===== src/rtl/idli_pctl_m.sv =====
// idli predicate controller: evaluates each issued instruction's guard through
// PRF read port P and holds execute for len+1 cycles. It also funnels compare and
// debug predicate writes through a one-entry write stage onto PRF port Q, and
// stalls issue while a predicate it needs is still being written.
module idli_pctl_m #(
   parameter int LEN_W = 4
) (
   input  logic             i_pctl_gck,
   input  logic             i_pctl_rst_n,
   // issue
   input  logic             i_pctl_issue_vld,
   output logic             o_pctl_issue_rdy,
   input  logic [1:0]       i_pctl_issue_p,
   input  logic             i_pctl_issue_inv,
   input  logic [LEN_W-1:0] i_pctl_issue_len,
   // PRF read port P
   output logic [1:0]       o_pctl_prf_p,
   input  logic             i_pctl_prf_p_data,
   // execute status
   output logic             o_pctl_exec_vld,
   output logic             o_pctl_exec_en,
   output logic             o_pctl_exec_last,
   // compare unit write request
   input  logic             i_pctl_cmp_vld,
   input  logic [1:0]       i_pctl_cmp_p,
   input  logic             i_pctl_cmp_data,
   output logic             o_pctl_cmp_rdy,
   // debug write request
   input  logic             i_pctl_dbg_vld,
   input  logic [1:0]       i_pctl_dbg_p,
   input  logic             i_pctl_dbg_data,
   output logic             o_pctl_dbg_rdy,
   // PRF write port Q
   output logic [1:0]       o_pctl_prf_q,
   output logic             o_pctl_prf_q_wr_en,
   output logic             o_pctl_prf_q_data
);

   typedef enum logic {
      ST_IDLE = 1'b0,
      ST_EXEC = 1'b1
   } state_e;

   state_e           state_q;
   logic [LEN_W-1:0] count_q;
   logic             exec_en_q;

   logic             wb_vld_q, wb_vld_d;
   logic [1:0]       wb_p_q, wb_p_d;
   logic             wb_data_q, wb_data_d;

   logic             exec_last;
   logic             hazard;
   logic             issue_acc;

   // P3 is hard-wired to 1 in the PRF, so it never needs to wait for a write.
   // The incoming write is older than the instruction being issued, so both the
   // staged write and the one being accepted right now block a matching guard.
   always_comb begin
      hazard = 1'b0;
      if (i_pctl_issue_p != 2'd3) begin
         if (wb_vld_q && (wb_p_q == i_pctl_issue_p))
            hazard = 1'b1;
         if (wb_vld_d && (wb_p_d == i_pctl_issue_p))
            hazard = 1'b1;
      end
   end

   // Compare always wins the write stage; debug only gets in when compare is quiet.
   always_comb begin
      wb_vld_d  = 1'b0;
      wb_p_d    = 2'd0;
      wb_data_d = 1'b0;
      if (i_pctl_cmp_vld) begin
         wb_vld_d  = 1'b1;
         wb_p_d    = i_pctl_cmp_p;
         wb_data_d = i_pctl_cmp_data;
      end else if (i_pctl_dbg_vld) begin
         wb_vld_d  = 1'b1;
         wb_p_d    = i_pctl_dbg_p;
         wb_data_d = i_pctl_dbg_data;
      end
   end

   assign exec_last = (state_q == ST_EXEC) && (count_q == '0);
   assign o_pctl_issue_rdy = ((state_q == ST_IDLE) || exec_last) && !hazard;
   assign issue_acc = i_pctl_issue_vld && o_pctl_issue_rdy;

   // Issue/execute FSM; a new instruction may be accepted on the last execute
   // cycle of the previous one so back-to-back instructions have no bubble.
   always_ff @(posedge i_pctl_gck or negedge i_pctl_rst_n) begin
      if (!i_pctl_rst_n) begin
         state_q   <= ST_IDLE;
         count_q   <= '0;
         exec_en_q <= 1'b0;
      end else begin
         case (state_q)
            ST_IDLE: begin
               if (issue_acc) begin
                  state_q   <= ST_EXEC;
                  count_q   <= i_pctl_issue_len;
                  exec_en_q <= i_pctl_prf_p_data ^ i_pctl_issue_inv;
               end
            end
            ST_EXEC: begin
               if (count_q != '0) begin
                  count_q <= count_q - 1'b1;
               end else if (issue_acc) begin
                  count_q   <= i_pctl_issue_len;
                  exec_en_q <= i_pctl_prf_p_data ^ i_pctl_issue_inv;
               end else begin
                  state_q   <= ST_IDLE;
                  exec_en_q <= 1'b0;
               end
            end
            default: begin
               state_q   <= ST_IDLE;
               exec_en_q <= 1'b0;
            end
         endcase
      end
   end

   // One-entry write stage: reloads every cycle, so it drains without backpressure.
   always_ff @(posedge i_pctl_gck or negedge i_pctl_rst_n) begin
      if (!i_pctl_rst_n) begin
         wb_vld_q  <= 1'b0;
         wb_p_q    <= 2'd0;
         wb_data_q <= 1'b0;
      end else begin
         wb_vld_q  <= wb_vld_d;
         wb_p_q    <= wb_p_d;
         wb_data_q <= wb_data_d;
      end
   end

   assign o_pctl_prf_p       = i_pctl_issue_p;
   assign o_pctl_exec_vld    = (state_q == ST_EXEC);
   assign o_pctl_exec_en     = exec_en_q;
   assign o_pctl_exec_last   = exec_last;
   assign o_pctl_cmp_rdy     = 1'b1;
   assign o_pctl_dbg_rdy     = !i_pctl_cmp_vld;
   assign o_pctl_prf_q       = wb_p_q;
   // Writes aimed at the constant P3 are consumed here and never reach the PRF.
   assign o_pctl_prf_q_wr_en = wb_vld_q && (wb_p_q != 2'd3);
   assign o_pctl_prf_q_data  = wb_data_q;

endmodule


===== config.mk =====
export PLATFORM = asap7
export DESIGN_NAME = idli_pctl_m
export DESIGN_NICKNAME = d
export VERILOG_FILES = /design/src/rtl/idli_pctl_m.sv
export SDC_FILE = /design/constraint.sdc
export NUM_CORES = 1
export LEC_CHECK = 0
export ABC_AREA = 1
export BUFFER_PORTS_ARGS = -buffer_cell BUFx3_ASAP7_75t_R
export CAP_MARGIN = 20
export CORE_MARGIN = 0.5
export CORE_UTILIZATION = 55
export CORNER = WC
export CTS_BUF_LIST = BUFx4_ASAP7_75t_R
export CTS_CLUSTER_DIAMETER = 20
export DETAILED_ROUTE_END_ITERATION = 16
export PLACE_DENSITY = 0.95
export SLEW_MARGIN = 20
export SYNTH_ARGS = -nofsm -noshare
export SYNTH_HDL_FRONTEND = slang
export SYNTH_SLANG_ARGS = --single-unit

===== constraint.sdc =====
# times in ps, capacitances in fF
create_clock -name i_pctl_gck -period 745 [get_ports i_pctl_gck]
set_input_delay 74.5 -clock i_pctl_gck [delete_from_list [all_inputs] [get_ports i_pctl_gck]]
set_output_delay 74.5 -clock i_pctl_gck [all_outputs]
set_load 0.5 [all_outputs]

Word level (Yosys, flattened, before mapping)
Index checks and enable logic that the tools add are counted.
- bits in registers: 10
- input port bits: 19
- output and inout bits: 12
- $add $sub $neg: 1
- equality and inequality tests: 6
- multiplexer cells: 19
- bitwise operators: 2
- reductions and logical operators: 12
- operator list (cell ; number):
    two-way mux 1 bit ; 12
    two-way mux 4 bit ; 2
    != test 2 bit (second input constant) ; 4
    case mux 4 bit (2 select lines) ; 1
    logical AND 1 bit ; 6
    == test 2 bit ; 2
    logical NOT 4 bit ; 1
    two-way mux 2 bit ; 2
    case mux 1 bit (2 select lines) ; 2
    nonzero test 4 bit ; 1
    subtractor 4 x 1 -> 4 bit (second input constant) ; 1
    logical NOT 1 bit ; 2
    AND reduction 2 bit ; 1
    logical OR 1 bit ; 1
    inverter 1 bit ; 1
    XOR 1 bit ; 1

Depth between registers and ports, before layout
Gate-level depths: netlist (run 1).
- depth after elaboration: 12
- gate-level depth with buffers: 11
- depth with buffers taken out: 10

Worst setup path before layout (run 1)
No wires, ideal clock.
- kind: register -> register
- start point: reg count_q[0]
- end point: reg exec_en_q, in the netlist o_pctl_exec_en
- setup time: 35.1 ps
- arrival time: 355.8 ps
- slack: 354.1 ps
- cell stages (with the launch flop): 9
- buffers on the path: 0
- period minus slack after synthesis: 390.9 ps
- path through: DFFASRHQNx1 NAND2x1 NOR2x1 AO21x1 INVx1 AOI21x1 NAND2x2 OAI21x1 NAND2x2
- word-level cells in the longest chain between the ends: 8
- elaborated cells on any way between the ends: 12
- classes of those cells: eq/ne (2); mux (3); reduce/logical (7)
- ends and longest elaborated chain (element ; line ; text):
    start, declared ; 45 ; logic [LEN_W-1:0] count_q;
    start signal, assigned ; 101 ; count_q <= i_pctl_issue_len;
    start signal, assigned ; 107 ; count_q <= count_q - 1'b1;
    start signal, assigned ; 109 ; count_q <= i_pctl_issue_len;
    logical NOT 4 bit * ; 85 ; assign exec_last = (state_q == ST_EXEC) && (count_q == '0);
    logical AND 1 bit * ; 85 ;
    logical OR 1 bit * ; 86 ; assign o_pctl_issue_rdy = ((state_q == ST_IDLE) || exec_last) && !hazard;
    logical AND 1 bit * ; 86 ;
    via o_pctl_issue_rdy ; 12 ; output logic o_pctl_issue_rdy,
    logical AND 1 bit * ; 87 ; assign issue_acc = i_pctl_issue_vld && o_pctl_issue_rdy;
    two-way mux 1 bit ; 108 ; end else if (issue_acc) begin
    two-way mux 1 bit ; 106 ; if (count_q != '0) begin
    case mux 1 bit (2 select lines) ; 97 ; case (state_q)
    end signal, assigned ; 102 ; exec_en_q <= i_pctl_prf_p_data ^ i_pctl_issue_inv;
    end signal, assigned ; 110 ; exec_en_q <= i_pctl_prf_p_data ^ i_pctl_issue_inv;
    end, declared ; 46 ; logic exec_en_q;
The timed path passes the listed nets; every way through them passes the cells marked *. The select of a mux whose other input is x is not followed.
A chain may end at the register's enable or synchronous reset.

Worst setup path after layout (run 1)
- start point: reg count_q[0]
- end point: out o_pctl_issue_rdy
- word-level cells in the longest chain between the ends: 4
- ends and longest elaborated chain (element ; line):
    logical NOT 4 bit ; 85
    logical AND 1 bit ; 85
    logical OR 1 bit ; 86
    logical AND 1 bit ; 86
    end, declared ; 12
Every way passes these cells.

==> results.ini, run 1 <==
[outcome]
status=finished clean

[sta]
skew_ps=3.29
final-setup-viol-count=0
hold_slack_ps=20.8
period_share=0.656
min_period_ps=489
rsz0062_at_grt=false
hold_viol=0
relSlewSlack=0.733
tns_ps=0
maxSlewViolCount=0
max_clock_freq_ghz=2.05
worst_slew_pin_slew_ps=85.3

[cts]
cts_buffers=3
cts.sinks=10
h-tree-depth=1
clk_path_buf_depth=2
cts_resized=0
clk_latency_ps=69
path_clk_slew_ps=25
cts_root_buf=BUFx4
cts_tree=done

[yosys]
syn_area_per_cell_um2=0.130
postSynthCellCount=83
synth_top_area_cell=DFFASRHQNx1
ys_ff_latch=10
seq_area_frac_synth=0.350
yosys_warnings=1
synth_area_leaders=DFFASRHQNx1, OAI21x1, NAND2x1
syn_area_um2=10.8
ys_types=22
synth.top_cell.area_share=0.350

[floorplan]
rows=16
fp.dieH_um=5.44
initial_core_util=0.573
dieWidth_um=5.44
coreArea_um2=18.9
io_pins=31
die-area_um2=29.5

[global_routing]
grt_pass1_vias=815
grt_pass1_wl_um=312
grt_usage=0.0882
grt_max_degree=11
grt_overflow=0

[power]
ir_drop_mv=2.26
p_leak_nw=142
switchingPower_mw=0.0295
seqPwrFrac=0.289
power.density_mw_per_mm2=4930
power_mw=0.0716
p_clk_frac=0.148
swShare=0.412
p_int_mw=0.0420
p_comb_frac=0.564

[hold_path]
hp-class=primary input to async pin

[routing]
vias=762
wl_um=176
first_pass_iters=2
drcViolationCount=0
viasPerCell=4.98
antenna_left=0
routedWlPerCell_um=1.15
drtIter0Drc=2

[placed_design]
gp_congestion=0.488
placedCellCount=148
dp_hpwl_um=149
numPortBuffers=29

[setup_path]
crit_type=flop to output pin
worst-path-max-fanout=4
worstPathArrival_ps=414
critPathBufInv=2
crit_chain=NAND2x1 -> NOR2x1 -> AO21x1 -> INVx1 -> AOI21x1 -> BUFx3
startpoint_type=flop
crit_path_end_kind=output pin
slowest_delay_ps=103
crit_family=flip-flops
worstPathRequired_ps=671
crit_path_top_delay_cell=DFFASRHQNx1

[finish]
area_growth_pct=34.4
finalNetCount=141
n_antenna_cell=0
fillers=105
fin_cells=153
final_layout_size_suffix_gt1_frac=0.405

[job]
drv_cap=0

## power by group through the flow
stage | clock, mW | combinational, mW | sequential, mW
detailed placement | 0 | 0.0401 | 0.0209
global placement | 0 | 0.0396 | 0.0208
CTS | 0.0106 | 0.0406 | 0.0208
finish | 0.0106 | 0.0404 | 0.0207
global route | 0.0112 | 0.0425 | 0.0210
floorplan | 0 | 0.0324 | 0.0205
## layout by cell type (no fill, tap or decap)
| cell | netlist | final |
|---|---|---|
| AND2x2 | 3 | 3 |
| AND3x1 | 1 | 1 |
| AO21x1 | 2 | 2 |
| AO22x1 | 1 | 1 |
| AOI21x1 | 6 | 6 |
| BUFx2 | 5 | 1 |
| BUFx3 | 0 | 29 |
| BUFx4 | 0 | 3 |
| DFFASRHQNx1 | 10 | 10 |
| INVx1 | 13 | 13 |
| INVx2 | 0 | 1 |
| INVx4 | 1 | 1 |
| INVx8 | 1 | 1 |
| NAND2x1 | 9 | 9 |
| NAND2x2 | 5 | 5 |
| NAND3x1 | 1 | 1 |
| NOR2x1 | 8 | 8 |
| OAI21x1 | 7 | 7 |
| OR2x2 | 2 | 2 |
| OR3x1 | 2 | 2 |
| TIEHIx1 | 1 | 11 |
| XNOR2x2 | 2 | 2 |
| XOR2x1 | 1 | 1 |
| XOR2x2 | 1 | 1 |
## stage by stage
stage	util	setup WS (ps)	area (µm²)
finish	0.769	256	14.5
floorplan	-	354	11.3
detailed placement	0.746	335	14.1
global route	0.769	246	14.5
CTS	0.769	258	14.5
global placement	0.746	344	14.1
## cell type report
class | count | area, µm² | area share
Tie cell | 11 | 0.481 | 0.0331
Clock inverter | 1 | 0.0583 | 0.00401
Sequential cell | 10 | 3.79 | 0.261
Multi-Input combinational cell | 51 | 5.55 | 0.382
Clock buffer | 3 | 0.306 | 0.0211
Inverter | 15 | 0.802 | 0.0552
Timing Repair Buffer | 30 | 2.61 | 0.180
Tap cell | 32 | 0.933 | 0.0642
## cells by family after synthesis
| group | count (synthesis) | synth area share |
|---|---|---|
| and+or+nand+nor | 31 | 0.284 |
| buffers and inverters | 21 | 0.132 |
| AOI/OAI and AO/OA | 16 | 0.168 |
| DFF | 10 | 0.350 |
| xor gates and xnor gates | 4 | 0.0606 |
| other | 1 | 0.00404 |
## sequential cells by signal, summed over array words and instances (netlist names)
register           count
count_q                4
wb_vld_q               1
o_pctl_prf_q           2
o_pctl_exec_en         1
o_pctl_exec_vld        1
o_pctl_prf_q_data      1
## timing repair
item,in CTS,in global routing
hold endpoints to repair,4,0
setup buffers,0,0
hold buffers,1,0
## metal layers
metal,global-route usage,wire [µm],vias to the layer above
M3,0.187,93,53
M1,-,-,311
M5,0.0546,12,0
M6,0,0,0
M4,0.0287,16,24
M2,0.162,54,374
M7,0,0,-
## worst paths after layout
| kind | from | slack (ps) | cells after the start | endpoint |
|---|---|---|---|---|
| max | count_q[0]$_DFF_PN0_ | 256 | 6 | o_pctl_issue_rdy |
| min | i_pctl_rst_n | 21 | 2 | count_q[2]$_DFF_PN0_ |
| max reg2reg | count_q[0]$_DFF_PN0_ | 329 | 8 | o_pctl_exec_en$_DFFE_PN0P_ |
| min reg2reg | count_q[3]$_DFF_PN0_ | 109 | 3 | count_q[3]$_DFF_PN0_ |
| max in group asynchronous | i_pctl_rst_n | 705 | 2 | wb_vld_q$_DFF_PN0_ |
| min in group i_pctl_gck | i_pctl_issue_len[2] | 32 | 3 | count_q[2]$_DFF_PN0_ |
## synthesized netlist by cell type, drive strengths merged
master and n:
INV 15, NAND2 14, DFFASRHQN 10, NOR2 8, OAI21 7, AOI21 6, BUF 6, AND2 3
AO21 2, OR2 2, OR3 2, XNOR2 2, XOR2 2, AND3 1, AO22 1, NAND3 1
TIEHI 1
(Power assumes the default switching activity.)
==> run 2, diff against run 1 <==
--- a/config.mk
+++ b/config.mk
@@ -9,12 +9,12 @@
 export BUFFER_PORTS_ARGS = -buffer_cell BUFx3_ASAP7_75t_R
 export CAP_MARGIN = 20
 export CORE_MARGIN = 0.5
-export CORE_UTILIZATION = 55
+export CORE_UTILIZATION = 51
 export CORNER = WC
 export CTS_BUF_LIST = BUFx4_ASAP7_75t_R
 export CTS_CLUSTER_DIAMETER = 20
 export DETAILED_ROUTE_END_ITERATION = 16
-export PLACE_DENSITY = 0.95
+export PLACE_DENSITY = 0.92
 export SLEW_MARGIN = 20
 export SYNTH_ARGS = -nofsm -noshare
 export SYNTH_HDL_FRONTEND = slang
==> constraint.sdc (replaced) <==
# times in ps, capacitances in fF
create_clock -name i_pctl_gck -period 456 [get_ports i_pctl_gck]
set_input_delay 45.6 -clock i_pctl_gck [delete_from_list [all_inputs] [get_ports i_pctl_gck]]
set_output_delay 45.6 -clock i_pctl_gck [all_outputs]
set_load 0.5 [all_outputs]
==> results.ini, run 2 (synthesis gave the netlist of run 1 again) <==
[setup_path]
path_depth=6  ; unchanged
worstPathArrival_ps=393  ; -21 ps
crit_path_top_delay_cell=DFFASRHQNx1
startpoint_type=flop
ff2ff_path_depth=8  ; unchanged
crit_chain=NAND2x1 -> NOR2x1 -> AO21x1 -> INVx1 -> AOI21x1 -> BUFx3
crit_family=flip-flops
crit_path_end_kind=output pin
worstPathRequired_ps=410  ; -260 ps
slowest_delay_ps=102  ; about the same
worst-path-max-fanout=4  ; unchanged
crit_type=flop to output pin
critPathBufInv=2  ; unchanged

[routing]
highest_layer=M5
wl_m3_um=92  ; -1.1%
first_pass_iters=1  ; -1
vias=802  ; +5.2%
wl_um=176  ; unchanged
drcViolationCount=0  ; unchanged
drtIter0Drc=0  ; -2
routedWlPerCell_um=1.14  ; -0.65%
routed-wl-m4_um=11  ; -31%
viasPerCell=5.21  ; +4.6%
drt-m2-wl_um=58  ; +7.4%
antenna_left=0  ; unchanged

[cts]
cts_buffers=3  ; unchanged
path_clk_slew_ps=21  ; -3 ps
clk_path_buf_depth=2  ; unchanged
cts.sinks=10  ; unchanged
cts_tree=done
cts_root_buf=BUFx4
h-tree-depth=1  ; unchanged
clk_latency_ps=67  ; -2 ps

[global_routing]
grt_pass1_wl_um=291  ; -6.7%
grt_max_degree=11  ; unchanged
grt_pass1_vias=806  ; -1.1%
grt_overflow=0  ; unchanged
grt_usage=0.0783  ; -0.00991

[finish]
area_growth_pct=35.2
final_layout_size_suffix_gt1_frac=0.410  ; +0.00488
regMostFlops=count_q
final_common_cell=BUFx3
n_antenna_cell=0  ; unchanged
final_cell_mix=BUFx3, INVx1, TIEHIx1
fin_cells=154  ; +0.65%
largest_register_ffs=4  ; unchanged
fin_util=0.746  ; -0.0230
fin_area_um2=14.6  ; +0.60%
finalNetCount=143  ; +1.4%

[placed_design]
placedCellCount=148  ; unchanged
numPortBuffers=29  ; unchanged
dp_hpwl_um=155  ; +4.2%
placed_cell_area_um2=14.1  ; unchanged
gp_congestion=0.484  ; -0.86%
pre_cts_slack_ps=45.4  ; -289 ps

[sta]
skew_ps=2.30  ; -0.993 ps
maxSlewViolCount=0  ; unchanged
hold_viol=0  ; unchanged
min_period_ps=439
tns_ps=0  ; unchanged
rsz0062_at_grt=false
final-setup-viol-count=0  ; unchanged
relSlewSlack=0.730  ; -0.00309
hold_slack_ps=5.62  ; -15.2 ps
max_clock_freq_ghz=2.28
period_share=0.963
timing.final.ws_setup_ps=17.0  ; -239 ps
worst_slew_pin_slew_ps=86.3  ; +0.988 ps

[power]
p_leak_nw=143  ; +0.85%
power_mw=0.116  ; +62%
p_clk_frac=0.134  ; -0.014
power.density_mw_per_mm2=7920  ; +61%
seqPwrFrac=0.290  ; about the same
swShare=0.402  ; -0.00990
switchingPower_mw=0.0466  ; +58%
p_int_mw=0.0691  ; +65%
ir_drop_mv=4.11  ; +82%
p_comb_frac=0.576  ; +0.012

[floorplan]
coreArea_um2=19.6  ; +3.7%
fp.dieH_um=5.61  ; +3.1%
io_pins=31  ; unchanged
dieWidth_um=5.61  ; +3.1%
initial_core_util=0.552  ; -0.0205
rows=16  ; unchanged
die-area_um2=31.4  ; +6.4%

[hold_path]
hp-class=primary input to flop
hold-path-cell-count=3

[outcome]
status=finished clean

[job]
drv_cap=0  ; unchanged

[run 2: cell count changes in the layout (fill, tap and decap cells not counted)]
cell / previous run / this run
BUFx2: 1 / 3
INVx2: 1 / 0
[run 2: final timing paths]
| path | slack, ps | end | start |
|---|---|---|---|
| hold reg to reg | 108 | count_q[2]$_DFF_PN0_ | count_q[2]$_DFF_PN0_ |
| setup / recovery | 17 | o_pctl_issue_rdy | count_q[1]$_DFF_PN0_ |
| min in group asynchronous | 22 | count_q[2]$_DFF_PN0_ | i_pctl_rst_n |
| setup reg to reg | 59 | o_pctl_exec_en$_DFFE_PN0P_ | count_q[1]$_DFF_PN0_ |
| max in group asynchronous | 412 | count_q[1]$_DFF_PN0_ | i_pctl_rst_n |
| hold / removal | 6 | count_q[2]$_DFF_PN0_ | i_pctl_issue_len[2] |
[run 2: power by group through the flow]
| stage | Clock [mW] | Sequential, mW | Combinational [mW] |
|---|---|---|---|
| 2_1_floorplan | 0 | 0.0334 | 0.0529 |
| 3_5_place_dp | 0 | 0.0341 | 0.0656 |
| 4_1_cts | 0.0156 | 0.0337 | 0.0660 |
| 3_3_place_gp | 0 | 0.0339 | 0.0648 |
| 6_report | 0.0155 | 0.0336 | 0.0667 |
| 5_1_grt | 0.0162 | 0.0341 | 0.0702 |
[run 2: tightest hold or removal path, stage by stage]
cell,delay (ps)
BUFx3,22
OAI21x1,16
NOR2x1,12
[run 2: timing repair]
action                                  4_1_cts  5_1_grt
setup buffers                                 0        1
hold buffers                                  2        0
endpoints found under the setup margin        0        1
endpoints found under the hold margin        10        0
resized for setup                             0        0
[run 2: cell type report]
class | count | area [µm²]
flip-flops and latches | 10 | 3.79
well taps | 32 | 0.933
tie cells | 11 | 0.481
fillers | 108 | 4.97
clock buffers | 3 | 0.306
repair buffers | 32 | 2.76
multi-input cells | 51 | 5.55
inverters | 15 | 0.802
[run 2: layer usage]
layer / GRT usage / vias to the layer above
M7: 0 / -
M1: - / 314
M5: 0.0571 / 0
M2: 0.158 / 418
M4: 0.0131 / 24
M3: 0.158 / 46
M6: 0 / 0
==> run 3, diff against run 2 <==
==> config.mk (replaced) <==
export PLATFORM = asap7
export DESIGN_NAME = idli_pctl_m
export DESIGN_NICKNAME = d
export VERILOG_FILES = /design/src/rtl/idli_pctl_m.sv
export SDC_FILE = /design/constraint.sdc
export NUM_CORES = 1
export LEC_CHECK = 0
export ABC_AREA = 1
export CAP_MARGIN = 20
export CORE_MARGIN = 0.5
export CORE_UTILIZATION = 52
export CORNER = WC
export CTS_BUF_LIST = BUFx4_ASAP7_75t_R
export CTS_CLUSTER_DIAMETER = 20
export DETAILED_ROUTE_END_ITERATION = 16
export DONT_BUFFER_PORTS = 1
export PLACE_DENSITY = 0.8
export SYNTH_ARGS = -nofsm -noshare
export SYNTH_HDL_FRONTEND = slang
export SYNTH_SLANG_ARGS = --single-unit
==> results.ini, run 3 (synthesis gave the netlist of run 1 again) <==
[outcome]
status=finished clean

[hold_path]
hold-path-cell-count=2  ; -1
min-delay-start=i_pctl_issue_vld
worst_hold_path.endpoint=o_pctl_exec_vld$_DFF_PN0_
hp-class=primary input to flop

[power]
p_leak_nw=111  ; -22%
ir_drop_mv=3.22  ; -22%
power.density_mw_per_mm2=8390  ; +5.9%

[floorplan]
initial_core_util=0.559  ; +0.00667
fp.dieH_um=5.56  ; -0.79%
die-area_um2=30.9  ; -1.6%
io_pins=31  ; unchanged
coreArea_um2=19.4  ; -1.2%
rows=16  ; unchanged
dieWidth_um=5.56  ; -0.79%

[routing]
highest_layer=M5
viasPerCell=5.08  ; -2.5%
first_pass_iters=2  ; +1
antenna_left=0  ; unchanged
drcViolationCount=0  ; unchanged
drt-m2-wl_um=52  ; -10%
wl_um=158  ; -10%
routed-wl-m4_um=18  ; +64%
vias=701  ; -13%
routedWlPerCell_um=1.14  ; +0.18%
drtIter0Drc=1  ; +1
wl_m3_um=74  ; -20%

[finish]
final_layout_size_suffix_gt1_frac=0.321  ; -0.0891
finalNetCount=126  ; -12%
fillers=102  ; -5.6%
final_common_cell=BUFx2
n_antenna_cell=0  ; unchanged
largest_register_ffs=4  ; unchanged
area_growth_pct=20.4
regMostFlops=count_q
final_cell_mix=BUFx2, INVx1, TIEHIx1

[job]
drv_cap=0  ; unchanged

[setup_path]
crit_path_frequent_cell=NOR2x1
worstPathRequired_ps=496  ; +85 ps
crit_chain=NAND2x1 -> NOR2x1 -> AO21x1 -> INVx1 -> AOI21x1 -> NAND2x2 -> OAI21x1 -> BUFx2 -> NOR2x1
startpoint_type=flop
critPathBufInv=2  ; unchanged
reg2reg_from=count_q[0]$_DFF_PN0_
ff2ff_path_depth=9  ; +1
reg2reg_setup_slack_ps=26  ; -33 ps
worst-path-max-fanout=4  ; unchanged
crit_path_top_delay_cell=DFFASRHQNx1
worstPathArrival_ps=470  ; +77 ps
slowest_delay_ps=102  ; about the same
crit_type=flop to flop
crit_path_end_kind=flop
r2r-end=count_q[2]$_DFF_PN0_
crit_family=simple AND/OR/NAND/NOR gates

[cts]
cts_tree=done
cts_root_buf=BUFx4
path_clk_slew_ps=23  ; +2 ps
cts_buffers=3  ; unchanged
clk_latency_ps=68  ; about the same
h-tree-depth=1  ; unchanged
clk_path_buf_depth=2  ; unchanged
cts.sinks=10  ; unchanged
cts_resized=0  ; unchanged

[sta]
final-setup-viol-count=0  ; unchanged
relSlewSlack=0.736  ; +0.00619
maxSlewViolCount=0  ; unchanged
skew_ps=2.34  ; +0.0394 ps
max_clock_freq_ghz=2.32  ; +2.0%
hold_slack_ps=6.55  ; +0.930 ps
min_period_ps=430  ; -8.73 ps
tns_ps=0  ; unchanged
hold_viol=0  ; unchanged
period_share=0.944  ; -0.0191
rsz0062_at_grt=false
worst_slew_pin_slew_ps=84.3  ; -1.98 ps

[global_routing]
grt_pass1_wl_um=282  ; -3.1%
grt_usage=0.0763  ; -0.00197
grt_overflow=0  ; unchanged
grt_max_degree=11  ; unchanged
grt_pass1_vias=756  ; -6.2%

[placed_design]
numPortBuffers=0  ; -100%
gp_congestion=0.505  ; +4.2%
dp_hpwl_um=133  ; -14%

run 3: how the worst max path moves through the flow:
stage / from / cells after the start / endpoint / slack (ps)
after CTS: count_q[0]$_DFF_PN0_ / 9 / count_q[2]$_DFF_PN0_ / 25
after floorplan: count_q[0]$_DFF_PN0_ / 8 / o_pctl_exec_en$_DFFE_PN0P_ / 65
after global routing: count_q[0]$_DFF_PN0_ / 9 / count_q[2]$_DFF_PN0_ / 9
after global placement: count_q[0]$_DFF_PN0_ / 8 / o_pctl_exec_en$_DFFE_PN0P_ / 55
final: count_q[0]$_DFF_PN0_ / 9 / count_q[2]$_DFF_PN0_ / 26
after detailed placement: count_q[0]$_DFF_PN0_ / 8 / o_pctl_exec_en$_DFFE_PN0P_ / 45
run 3: report_power, final:
| part | switching (mW) | leakage (nW) | internal (mW) |
|---|---|---|---|
| Combinational | 0.0332 | 81.1 | 0.0256 |
| Clock | 0.00714 | 5.66 | 0.00965 |
| Sequential | 0.00511 | 24.3 | 0.0285 |
run 3: area by class of cell:
cell class	instances	area, µm²	area share
Timing Repair Buffer	15	1.09	0.0840
Tie cell	11	0.481	0.0370
Clock buffer	3	0.306	0.0235
Sequential cell	10	3.79	0.291
Inverter	15	0.802	0.0616
Multi-Input combinational cell	51	5.55	0.427
Tap cell	32	0.933	0.0717
Clock inverter	1	0.0583	0.00448
run 3: per-layer routing:
| layer | vias up | global-route usage |
|---|---|---|
| M7 | - | 0 |
| M5 | 0 | 0.0441 |
| M6 | 0 | 0 |
| M3 | 47 | 0.151 |
| M4 | 20 | 0.0235 |
| M1 | 280 | - |
| M2 | 354 | 0.159 |
run 3: what timing repair did:
action	in CTS	in global routing
endpoints found under the hold margin	18	0
setup buffers	0	0
hold buffers	15	0
run 3: through the flow:
step | std cells | setup WS, ps | util | power, mW | cell area [µm²]
floorplan | 93 | 65.1 | - | 0.0864 | 11.3
global placement | 119 | 54.7 | 0.597 | 0.0882 | 11.6
detailed placement | 119 | 44.9 | 0.597 | 0.0890 | 11.6
CTS | 138 | 25.0 | 0.672 | 0.110 | 13.0
global route | 138 | 8.63 | 0.672 | 0.114 | 13.0
finish | 138 | 25.7 | 0.672 | 0.109 | 13.0
